<file path="src/rtl/trigger_scaler_ctrl.sv">
// Gated multi-channel trigger scaler. A prescaled period timer gates live counters,
// and a req/ack port reads the double-buffered count bank.
module trigger_scaler_ctrl #(
    parameter int NCH = 8,
    parameter int CW  = 16
) (
    input  logic           clk_i,
    input  logic           rst_n_i,
    input  logic           enable_i,
    input  logic [7:0]     prescale_i,
    input  logic [15:0]    period_i,
    input  logic [NCH-1:0] scal_i,
    output logic           slow_ce_o,
    output logic           update_o,
    input  logic           rd_req_i,
    input  logic [2:0]     rd_addr_i,
    output logic           rd_ack_o,
    output logic [CW-1:0]  rd_data_o,
    output logic [NCH-1:0] ovf_o
);

    typedef enum logic [1:0] {IDLE, COUNT, LATCH} state_t;

    localparam logic [CW-1:0] CNT_MAX = '1;
    localparam logic [CW-1:0] CNT_ONE = CW'(1);

    state_t         state;
    state_t         state_nxt;
    logic [7:0]     presc_cnt;
    logic [15:0]    tick_cnt;
    logic [15:0]    tick_last;
    logic           period_done;
    logic [CW-1:0]  live_cnt [NCH];
    logic [NCH-1:0] live_ovf;
    logic [CW-1:0]  hold_cnt [NCH];
    logic [CW-1:0]  rd_sel;
    logic           rd_take;

    // Comparisons use >= so a live shrink of prescale_i/period_i wraps at once.
    assign tick_last   = (period_i == 16'd0) ? 16'd0 : period_i - 16'd1;
    assign slow_ce_o   = (state == COUNT) && (presc_cnt >= prescale_i);
    assign period_done = slow_ce_o && (tick_cnt >= tick_last);
    assign rd_take     = rd_req_i && !rd_ack_o;

    // NOTE: every combinational output gets a default before the case so no latch is inferred.
    always_comb begin
        state_nxt = state;
        case (state)
            IDLE:    if (enable_i) state_nxt = COUNT;
            COUNT: begin
                if (!enable_i)        state_nxt = IDLE;
                else if (period_done) state_nxt = LATCH;
            end
            LATCH:   state_nxt = enable_i ? COUNT : IDLE;
            default: state_nxt = IDLE;
        endcase
    end

    // NOTE: all sequential state uses non-blocking assignments so every flop samples pre-edge values.
    always_ff @(posedge clk_i or negedge rst_n_i) begin
        if (!rst_n_i) begin
            state     <= IDLE;
            presc_cnt <= '0;
            tick_cnt  <= '0;
            update_o  <= 1'b0;
        end else begin
            state    <= state_nxt;
            update_o <= (state == LATCH);
            if (state != COUNT || slow_ce_o) presc_cnt <= '0;
            else                             presc_cnt <= presc_cnt + 8'd1;
            if (state != COUNT || period_done) tick_cnt <= '0;
            else if (slow_ce_o)                tick_cnt <= tick_cnt + 16'd1;
        end
    end

    // A pulse during LATCH seeds the new period instead of being dropped.
    always_ff @(posedge clk_i or negedge rst_n_i) begin
        if (!rst_n_i) begin
            for (int i = 0; i < NCH; i++) live_cnt[i] <= '0;
            live_ovf <= '0;
        end else begin
            for (int i = 0; i < NCH; i++) begin
                if (state == IDLE) begin
                    live_cnt[i] <= '0;
                    live_ovf[i] <= 1'b0;
                end else if (state == LATCH) begin
                    live_cnt[i] <= CW'(scal_i[i]);
                    live_ovf[i] <= 1'b0;
                end else if (scal_i[i]) begin
                    if (live_cnt[i] != CNT_MAX)          live_cnt[i] <= live_cnt[i] + CNT_ONE;
                    if (live_cnt[i] >= CNT_MAX - CNT_ONE) live_ovf[i] <= 1'b1;
                end
            end
        end
    end

    always_comb begin
        rd_sel = '0;
        for (int i = 0; i < NCH; i++) begin
            if (int'(rd_addr_i) == i) rd_sel = hold_cnt[i];
        end
    end

    // NOTE: the holding bank is reset explicitly because a read right after reset must return 0.
    always_ff @(posedge clk_i or negedge rst_n_i) begin
        if (!rst_n_i) begin
            for (int i = 0; i < NCH; i++) hold_cnt[i] <= '0;
            ovf_o     <= '0;
            rd_ack_o  <= 1'b0;
            rd_data_o <= '0;
        end else begin
            if (state == LATCH) begin
                hold_cnt <= live_cnt;
                ovf_o    <= live_ovf;
            end
            rd_ack_o <= rd_take;
            if (rd_take) rd_data_o <= rd_sel;
        end
    end

endmodule

</file>
<file path="config.mk">
export PLATFORM = asap7
export DESIGN_NAME = trigger_scaler_ctrl
export DESIGN_NICKNAME = d
export VERILOG_FILES = /design/src/rtl/trigger_scaler_ctrl.sv
export SDC_FILE = /design/constraint.sdc
export NUM_CORES = 1
export LEC_CHECK = 0
export BUFFER_PORTS_ARGS = -buffer_cell BUFx2_ASAP7_75t_R
export CAP_MARGIN = 20
export CORE_MARGIN = 1.2
export CORE_UTILIZATION = 35
export CORNER = BC
export DETAILED_ROUTE_END_ITERATION = 12
export GPL_TIMING_DRIVEN = 0
export PLACE_DENSITY_LB_ADDON = 0.05
export SLEW_MARGIN = 20
export SYNTH_ARGS = -nofsm -noshare
export SYNTH_HDL_FRONTEND = slang
export SYNTH_SLANG_ARGS = --single-unit
</file>
<file path="constraint.sdc">
# times in ps, capacitances in fF
create_clock -name clk_i -period 580 [get_ports clk_i]
set_input_delay 58 -clock clk_i [delete_from_list [all_inputs] [get_ports clk_i]]
set_output_delay 58 -clock clk_i [all_outputs]
set_load 5 [all_outputs]
</file>
# Yosys cells after proc, flatten, opt, wreduce, memory -nomap -nowiden
# Index checks and enable logic that the tools add are counted.
dict set report totals {
  reg_bits 316
  input_bits 39
  out_inout_bits 27
}
dict set report classes {
  n_addsub 11
  order_cmp 10
  reduce_logical 51
  n_eq_ne 20
  muxes 81
}
# op count
set op_table {}
lappend op_table {{16-bit 2-to-1 mux} 43}
lappend op_table {{16-bit by 1-bit adder with 16-bit output (second input constant)} 9}
lappend op_table {{16-bit >= comparator (second input constant)} 8}
lappend op_table {{16-bit != test (second input constant)} 8}
lappend op_table {{3-bit nonzero test} 24}
lappend op_table {{2-bit AND reduction} 17}
lappend op_table {{1-bit 2-to-1 mux} 33}
lappend op_table {{16-bit >= comparator} 1}
lappend op_table {{16-bit logical NOT} 1}
lappend op_table {{16-bit by 1-bit subtractor with 16-bit output (second input constant)} 1}
lappend op_table {{3-bit == test (second input constant)} 4}
lappend op_table {{8-bit by 1-bit adder with 8-bit output (second input constant)} 1}
lappend op_table {{8-bit >= comparator} 1}
lappend op_table {{8-bit 2-to-1 mux} 1}
lappend op_table {{3-bit by 2-bit == test with 1-bit output (second input constant)} 2}
lappend op_table {{2-bit 2-to-1 mux} 3}
lappend op_table {{2-bit one-hot mux with 3 select lines} 1}
lappend op_table {{3-bit by 1-bit == test with 1-bit output (second input constant)} 1}
lappend op_table {{1-bit logical AND} 3}
lappend op_table {{3-bit logical NOT} 1}
lappend op_table {{3-bit != test (second input constant)} 1}
lappend op_table {{2-bit by 1-bit == test with 1-bit output (second input constant)} 1}
lappend op_table {{2-bit == test (second input constant)} 1}
lappend op_table {{2-bit logical NOT} 1}
lappend op_table {{other kinds (5)} 6}

# Longest topological paths before layout
# Gate-level depths: netlist of run 1.
dict set report depth {
  word_depth 9
  depth_mapped 12
  depth_no_buf 8
}

# Least setup slack after synthesis of run 1
# OpenSTA, ideal clock, no wires.
dict set report synth_path {
  kind {input to register}
  from {input period_i[5]}
  to {register tick_cnt[0]}
  cell_stages 12
  path_slack_ps 249.0
  required_time_ps 575.2
  arrival_ps 326.3
  path_cell_list {BUFx3 -> OR4x1 -> BUFx6f -> OR3x1 -> BUFx3 -> OR4x1 -> NAND3x1 -> AND5x2 -> AOI211x1 -> OA221x2 -> BUFx6f -> AND2x4}
}
dict set report synth_via {
  elab_chain_cells 6
  word_cells_on_any_way 8
  cone_classes {add/sub (1); order compare (1); mux (2); reduce/logical (4)}
}
# item line_no
set synth_lines {}
lappend synth_lines {{start, declared} 11} ;# input logic [15:0] period_i,
lappend synth_lines {{16-bit by 1-bit subtractor with 16-bit output / 16-bit logical NOT (equally long branches)} 40} ;# assign tick_last = (period_i == 16'd0) ? 16'd0 : period_i - 16'd1;
lappend synth_lines {{16-bit 2-to-1 mux *} 40}
lappend synth_lines {{16-bit >= comparator *} 42} ;# assign period_done = slow_ce_o && (tick_cnt >= tick_last);
lappend synth_lines {{1-bit logical AND *} 42}
lappend synth_lines {{1-bit logical OR *} 71} ;# if (state != COUNT || period_done) tick_cnt <= '0;
lappend synth_lines {{16-bit 2-to-1 mux / 2-bit nonzero test (equally long branches)} --}
lappend synth_lines {{end signal, assigned} 72} ;# else if (slow_ce_o) tick_cnt <= tick_cnt + 16'd1;
lappend synth_lines {{end, declared} 30} ;# logic [15:0] tick_cnt;
# Mark *: on every way between the ends. The rest lies on a longest branch, timed or not.
# A chain may end at the register's enable or synchronous reset.

# Worst setup path in the final report of run 1
dict set report layout_path {
  from {register presc_cnt[5]}
  to {output slow_ce_o}
}
dict set report layout_via {
  elab_chain_cells 2
}
# item line_no
set layout_lines {}
lappend layout_lines {{start, declared} 29} ;# logic [7:0] presc_cnt;
lappend layout_lines {{start signal, assigned} 70} ;# else presc_cnt <= presc_cnt + 8'd1;
lappend layout_lines {{8-bit >= comparator} 41} ;# assign slow_ce_o = (state == COUNT) && (presc_cnt >= prescale_i);
lappend layout_lines {{1-bit logical AND} 41}
lappend layout_lines {{end, declared} 13} ;# output logic slow_ce_o,
# No other way between the ends.

==> run metrics, run 1 <==
Compound-Gate Fraction of Synth Area=0.189; worst endpoint required time=522 ps; overall power=0.00146 W; row count=95; area of the mapped netlist=235 um^2; clk slew on worst S/H paths=14 ps; yosys warns=1; status=complete, no violations; Final Setup Violations=0; Highest Clock Rate=3160 MHz; Clk Latency, worst-skew pair=69 ps; TritonCTS clock tree=built; total track usage=0.0873; Max Cap Violations=0; vias in the first global route=13800; Num CTS Buffers=20; first-pass GRT wire length=8700 um; Leak Pwr=120 nW; Placed Area=261 um^2; min-delay worst type=in -> reg; Clock H-tree levels=1; postcts setup bufs=0; Crit. End Element=primary output; nets=1916; unrepaired setup endpoints after global routing=false; Post-DRT Antenna Nets=0; area added between synthesis and finish=14.6%; multi-input logic area=106 um^2; setup TNS=0 ps; clk buf depth=3; CP Launch Type=flop; die height=28.3 um; Filler cells=3386; pins over their slew limit=0; Unique masters post-synth=42; simple-gate share of the synthesized area=0.230; Detailed Routing Iterations Pass 1=6; drt total wl=5960 um; largest net degree at the start of global routing=101; DP Wirelength=4440 um; post-synthesis adder-cell area fraction=0.000558; core area=663 um^2; most frequent cells in the layout=DFFASRHQNx1, TIEHIx1, AND3x1, AOI21x1, BUFx2; Fin. Hold Viols=0; Power Density=5410 nW/um^2; clk root buf=BUFx8; area occupied by registers=120 um^2; CP Data Arrival Time=258 ps; share of cells above drive strength 1=0.243; largest family of logic cells by synthesized area=simple AND/OR/NAND/NOR gates; total grt overflow=0; Wirelength per Cell=2.81 um; VDD IR max=0.00274 V; Critical Path Fanout Max=5; Top Ports=66; Die Wd=28.3 um; XOR/XNOR share of the synthesized area=0.0320; antenna diode count=0; Max transition margin=0.272; CTS sink count=316; Synth Instances=1471; skew final=7.49 ps; Worst Hold Slack=7.49 ps; final worst-path cycle share=0.545; worst slew pin tran=233 ps; routed vias=16100; 1st-iter DRT viols=460; worst setup path class=reg -> out; DRC viols=0; Final GP Congestion=0.618; syn avg cell area=0.160 um^2; post-synthesis register bit count=316; vias per cell=7.58; Seq/Total Area, Yosys=0.509; Initial Util=0.355; post-route cell area=269 um^2; IO Port Bufs=60; die area=802 um^2; minimum clock period=316 ps
## cells in the mapped netlist
cell	number	share of area
OA33x2	3	0.0019
OR3x1	77	0.029
OA21x2	39	0.017
OA211x2	23	0.011
BUFx6f	2	0.0012
AO22x1	5	0.0028
OA22x2	25	0.015
MAJx2	1	0.00056
AND4x1	5	0.0022
NAND2x1	91	0.034
XOR2x2	29	0.020
OR4x1	44	0.019
AND2x4	5	0.0031
OA222x2	21	0.016
OR2x2	54	0.020
AO31x2	1	0.00099
AND3x1	219	0.081
OA31x2	2	0.0019
BUFx2	78	0.024
AOI211x1	5	0.0037
OR5x1	8	0.0040
AO32x1	7	0.0035
OAI22x1	1	0.00062
AOI21x1	156	0.077
NOR3x1	5	0.0034
DFFASRHQNx1	316	0.51
OAI21x1	40	0.020
NAND3x1	6	0.0041
AOI221x1	2	0.0017
OA221x2	2	0.0020
AOI22x1	1	0.00062
XNOR2x2	18	0.012
AO21x1	25	0.0093
AO221x1	5	0.0031
TIEHIx1	1	0.00019
INVx1	68	0.013
BUFx3	2	0.00074
AND5x2	1	0.0012
NOR2x1	25	0.0093
AND2x2	47	0.017
BUFx4f	1	0.00050
AND3x2	5	0.0022
## final timing paths
check	from	slack [ps]	to	depth (start not counted)
min in group asynchronous	rst_n_i	8	live_cnt[21]	2
max reg2reg	live_cnt[116]	273	live_cnt[124]	9
min reg2reg	rd_data_o[12]	40	rd_data_o[12]	1
min	scal_i[0]	7	live_cnt[112]	2
max	presc_cnt[5]	264	slow_ce_o	5
max in group asynchronous	rst_n_i	411	tick_cnt[5]	4
## report_power, final
| group | leakage, nW | internal, W | switching (W) |
|---|---|---|---|
| sequential | 33.4 | 0.000567 | 0.0000384 |
| combinational | 78.9 | 0.0000751 | 0.000122 |
| clock | 7.51 | 0.000354 | 0.000303 |
## layout make-up
cell class                 instances  area share
multi-input combinational       1003       0.394
clock inverter                     5     0.00179
clock buffer                      26      0.0267
tie                              316      0.0513
inverter                          68      0.0110
sequential                       316       0.444
buffer                            83      0.0233
timing repair buffer              69      0.0218
tap                              238      0.0258
## timing repair
action                                  CTS  global route
gates resized for setup                   0             0
hold buffers                              6             0
endpoints found under the hold margin    48             0
endpoints found under the setup margin    0             0
## flip-flops by register name, indices dropped and copies added, names as in the netlist
signal     cells
presc_cnt      8
ovf_o          8
tick_cnt      16
live_cnt     128
hold_cnt     128
rd_ack_o       1
update_o       1
state          2
live_ovf       8
rd_data_o     16
## logic make-up after synthesis
family                   count (synthesis)
buffers and inverters                  151
adder cells (fa/ha/maj)                  1
XOR/XNOR                                47
AO/OA/AOI/OAI                          363
AND/OR/NAND/NOR                        592
flip-flops                             316
other                                    1
## metrics by stage
stage | util | setup slack [ps] | instances
CTS | 0.406 | 258 | 2124
finish | 0.406 | 264 | 2124
global route | 0.406 | 253 | 2124
floorplan | - | 249 | 1786
detailed placement | 0.394 | 224 | 2087
global placement | 0.392 | 85.9 | 2084
## per-layer routing
layer  wire (um)  GRT usage  part of all wire
M5           120     0.0123             0.020
M2          2710      0.240              0.45
M3          2770      0.164              0.46
M6             0          0                 0
M7             0          0                 0
M4           363     0.0128             0.061
## worst max-delay path, stage by stage (launching register included)
cell and delay [ps]:
DFFASRHQNx1 51, AO22x1 26, AO221x1 22, AO221x1 27
AOI211x1 29, BUFx2 29
No activity file was read; power rests on OpenSTA's default activity.
==> run 2: changes to the inputs <==
==> constraint.sdc (replaced) <==
# times in ps, capacitances in fF
create_clock -name clk_i -period 270 [get_ports clk_i]
set_input_delay 27 -clock clk_i [delete_from_list [all_inputs] [get_ports clk_i]]
set_output_delay 27 -clock clk_i [all_outputs]
set_load 5 [all_outputs]
==> run metrics, run 2 (synthesized netlist as in run 1, its figures left out) <==
status=complete, no violations; Top Ports=66; RR Endpoint=tick_cnt[15]; total grt overflow=0; drt total wl=6130 um; kind of cell adding the most delay to the critical path=simple AND/OR/NAND/NOR gates; routed vias=16600; Buf+Inv Stages, Crit Path=0; Placed Cells=2087; CTS sink count=316; CP max stage delay=53 ps; setup TNS=0 ps; HP Start=rd_req_i; first-pass GRT wire length=8940 um; most used cell, CP=AO22x1; Crit. End Element=flop; r2r setup slk=2 ps; Die Wd=28.3 um; 1st-iter DRT viols=416; DRC viols=0; Final Setup Violations=0; share of cells above drive strength 1=0.282; largest net degree at the start of global routing=104; critical-path cell list=AO22x1 > AO22x1 > AO221x1 > AND3x2 > OR4x1 > OR5x1 > XNOR2x2 > AND2x4; M3 WL=2890 um; most frequent cells in the layout=DFFASRHQNx1, TIEHIx1, AND3x1, BUFx2, AOI21x1; clk slew on worst S/H paths=16 ps; Wirelength per Cell=2.77 um; worst slew pin tran=232 ps; Detailed Routing Iterations Pass 1=4; IO Port Bufs=60; Register-to-Register Path Depth=8; setup slack after layout=2.05 ps; VDD IR max=0.00576 V; Power Density=11200 nW/um^2; FF-to-FF Start=presc_cnt[1]; worst setup path class=reg -> reg; row count=95; minimum clock period=268 ps; clk root buf=BUFx8; Max Cap Violations=0; overall power=0.00309 W; Finished Layout Cells=2214; Num CTS Buffers=19; hold endpoint=rd_data_o[5]; clk buf depth=3; CP Data Arrival Time=327 ps; skew final=7.35 ps; hold path depth=4; Filler cells=3467; dpl ws=-58.0 ps; M2 wire length=2760 um; nets=2004; DP Wirelength=4480 um; final worst-path cycle share=0.992; pins over their slew limit=0; Crit-path slowest cell=DFFASRHQNx1; Critical Path Fanout Max=9; min-delay worst type=in -> reg; Highest Clock Rate=3730 MHz; M4 wire len=376 um; Initial Util=0.355; die area=802 um^2; core area=663 um^2; total track usage=0.0897; Leak Pwr=130 nW; Clk Latency, worst-skew pair=71 ps; TritonCTS clock tree=built; vias in the first global route=14400; Worst Hold Slack=2.02 ps; worst endpoint required time=329 ps; Max transition margin=0.276; die height=28.3 um; Clock H-tree levels=1; area added between synthesis and finish=17.8%; CP Launch Type=flop; antenna diode count=0; Fin. Hold Viols=0; Final GP Congestion=0.594; unrepaired setup endpoints after global routing=true; Post-DRT Antenna Nets=0; vias per cell=7.51; top flop regs=hold_cnt: 128 flops, live_cnt: 128 flops
## run 2: cell types whose count changed in the layout (fill, tap and decap cells not counted), moves of 2 or more
cell,change
BUFx3,+62
BUFx2,+27
BUFx16f,-3
OR3x1,-3
OR3x2,+3
OR4x1,-2
OR4x2,+2
## run 2: worst max path at each step
stage,cells past startpoint,startpoint,endpoint,slack [ps]
2_1_floorplan,12,period_i[7],tick_cnt[0],-23
3_3_place_gp,1,rst_n_i,tick_cnt[10],-199
3_5_place_dp,11,period_i[2],tick_cnt[13],-58
4_1_cts,8,presc_cnt[6],tick_cnt[15],-2
5_1_grt,8,presc_cnt[1],tick_cnt[15],-6
6_report,8,presc_cnt[1],tick_cnt[15],2
## run 2: power breakdown
group | switching (W) | total, W | internal (W)
Combinational | 0.000269 | 0.000448 | 0.000179
Clock | 0.000647 | 0.00134 | 0.000696
Sequential | 0.0000815 | 0.00130 | 0.00122
Total | 0.000998 | 0.00309 | 0.00209
## run 2: what timing repair did
item / CTS / global route
hold buffers: 33 / 1
pin swaps: 9 / 9
endpoints found under the setup margin: 19 / 20
resized for setup: 6 / 4
setup buffers: 26 / 36
hold endpoints to repair: 130 / 1
cloned: 0 / 0
## run 2: metrics by stage
stage,cell area (um^2),util
floorplan,249,-
global placement,261,0.393
detailed placement,262,0.394
CTS,274,0.412
global route,277,0.418
finish,277,0.418
## run 2: routing by layer
metal | vias up | track usage | part of all wire
M6 | 0 | 0 | 0
M1 | 5909 | - | -
M2 | 9936 | 0.242 | 0.45
M4 | 75 | 0.0150 | 0.061
M3 | 714 | 0.173 | 0.47
M5 | 0 | 0.0106 | 0.018
M7 | - | 0 | 0
## run 2: cell type report
cell class	count	area, um^2	area share
Buffer	82	6.39	0.0230
Clock buffer	26	6.63	0.0239
Clock inverter	6	0.539	0.00195
Inverter	68	2.99	0.0108
Multi-Input combinational cell	1003	106	0.384
Sequential cell	316	120	0.432
Tap cell	238	6.94	0.0250
Tie cell	316	13.8	0.0499
Timing Repair Buffer	159	13.5	0.0488
## run 2: worst reg2reg max path, delay by kind of cell (launching register included)
kind	cells	stage delay (ps)
AND/OR/NAND/NOR	4	111
AO/OA/AOI/OAI	3	69
flip-flops	1	53
XOR/XNOR	1	24
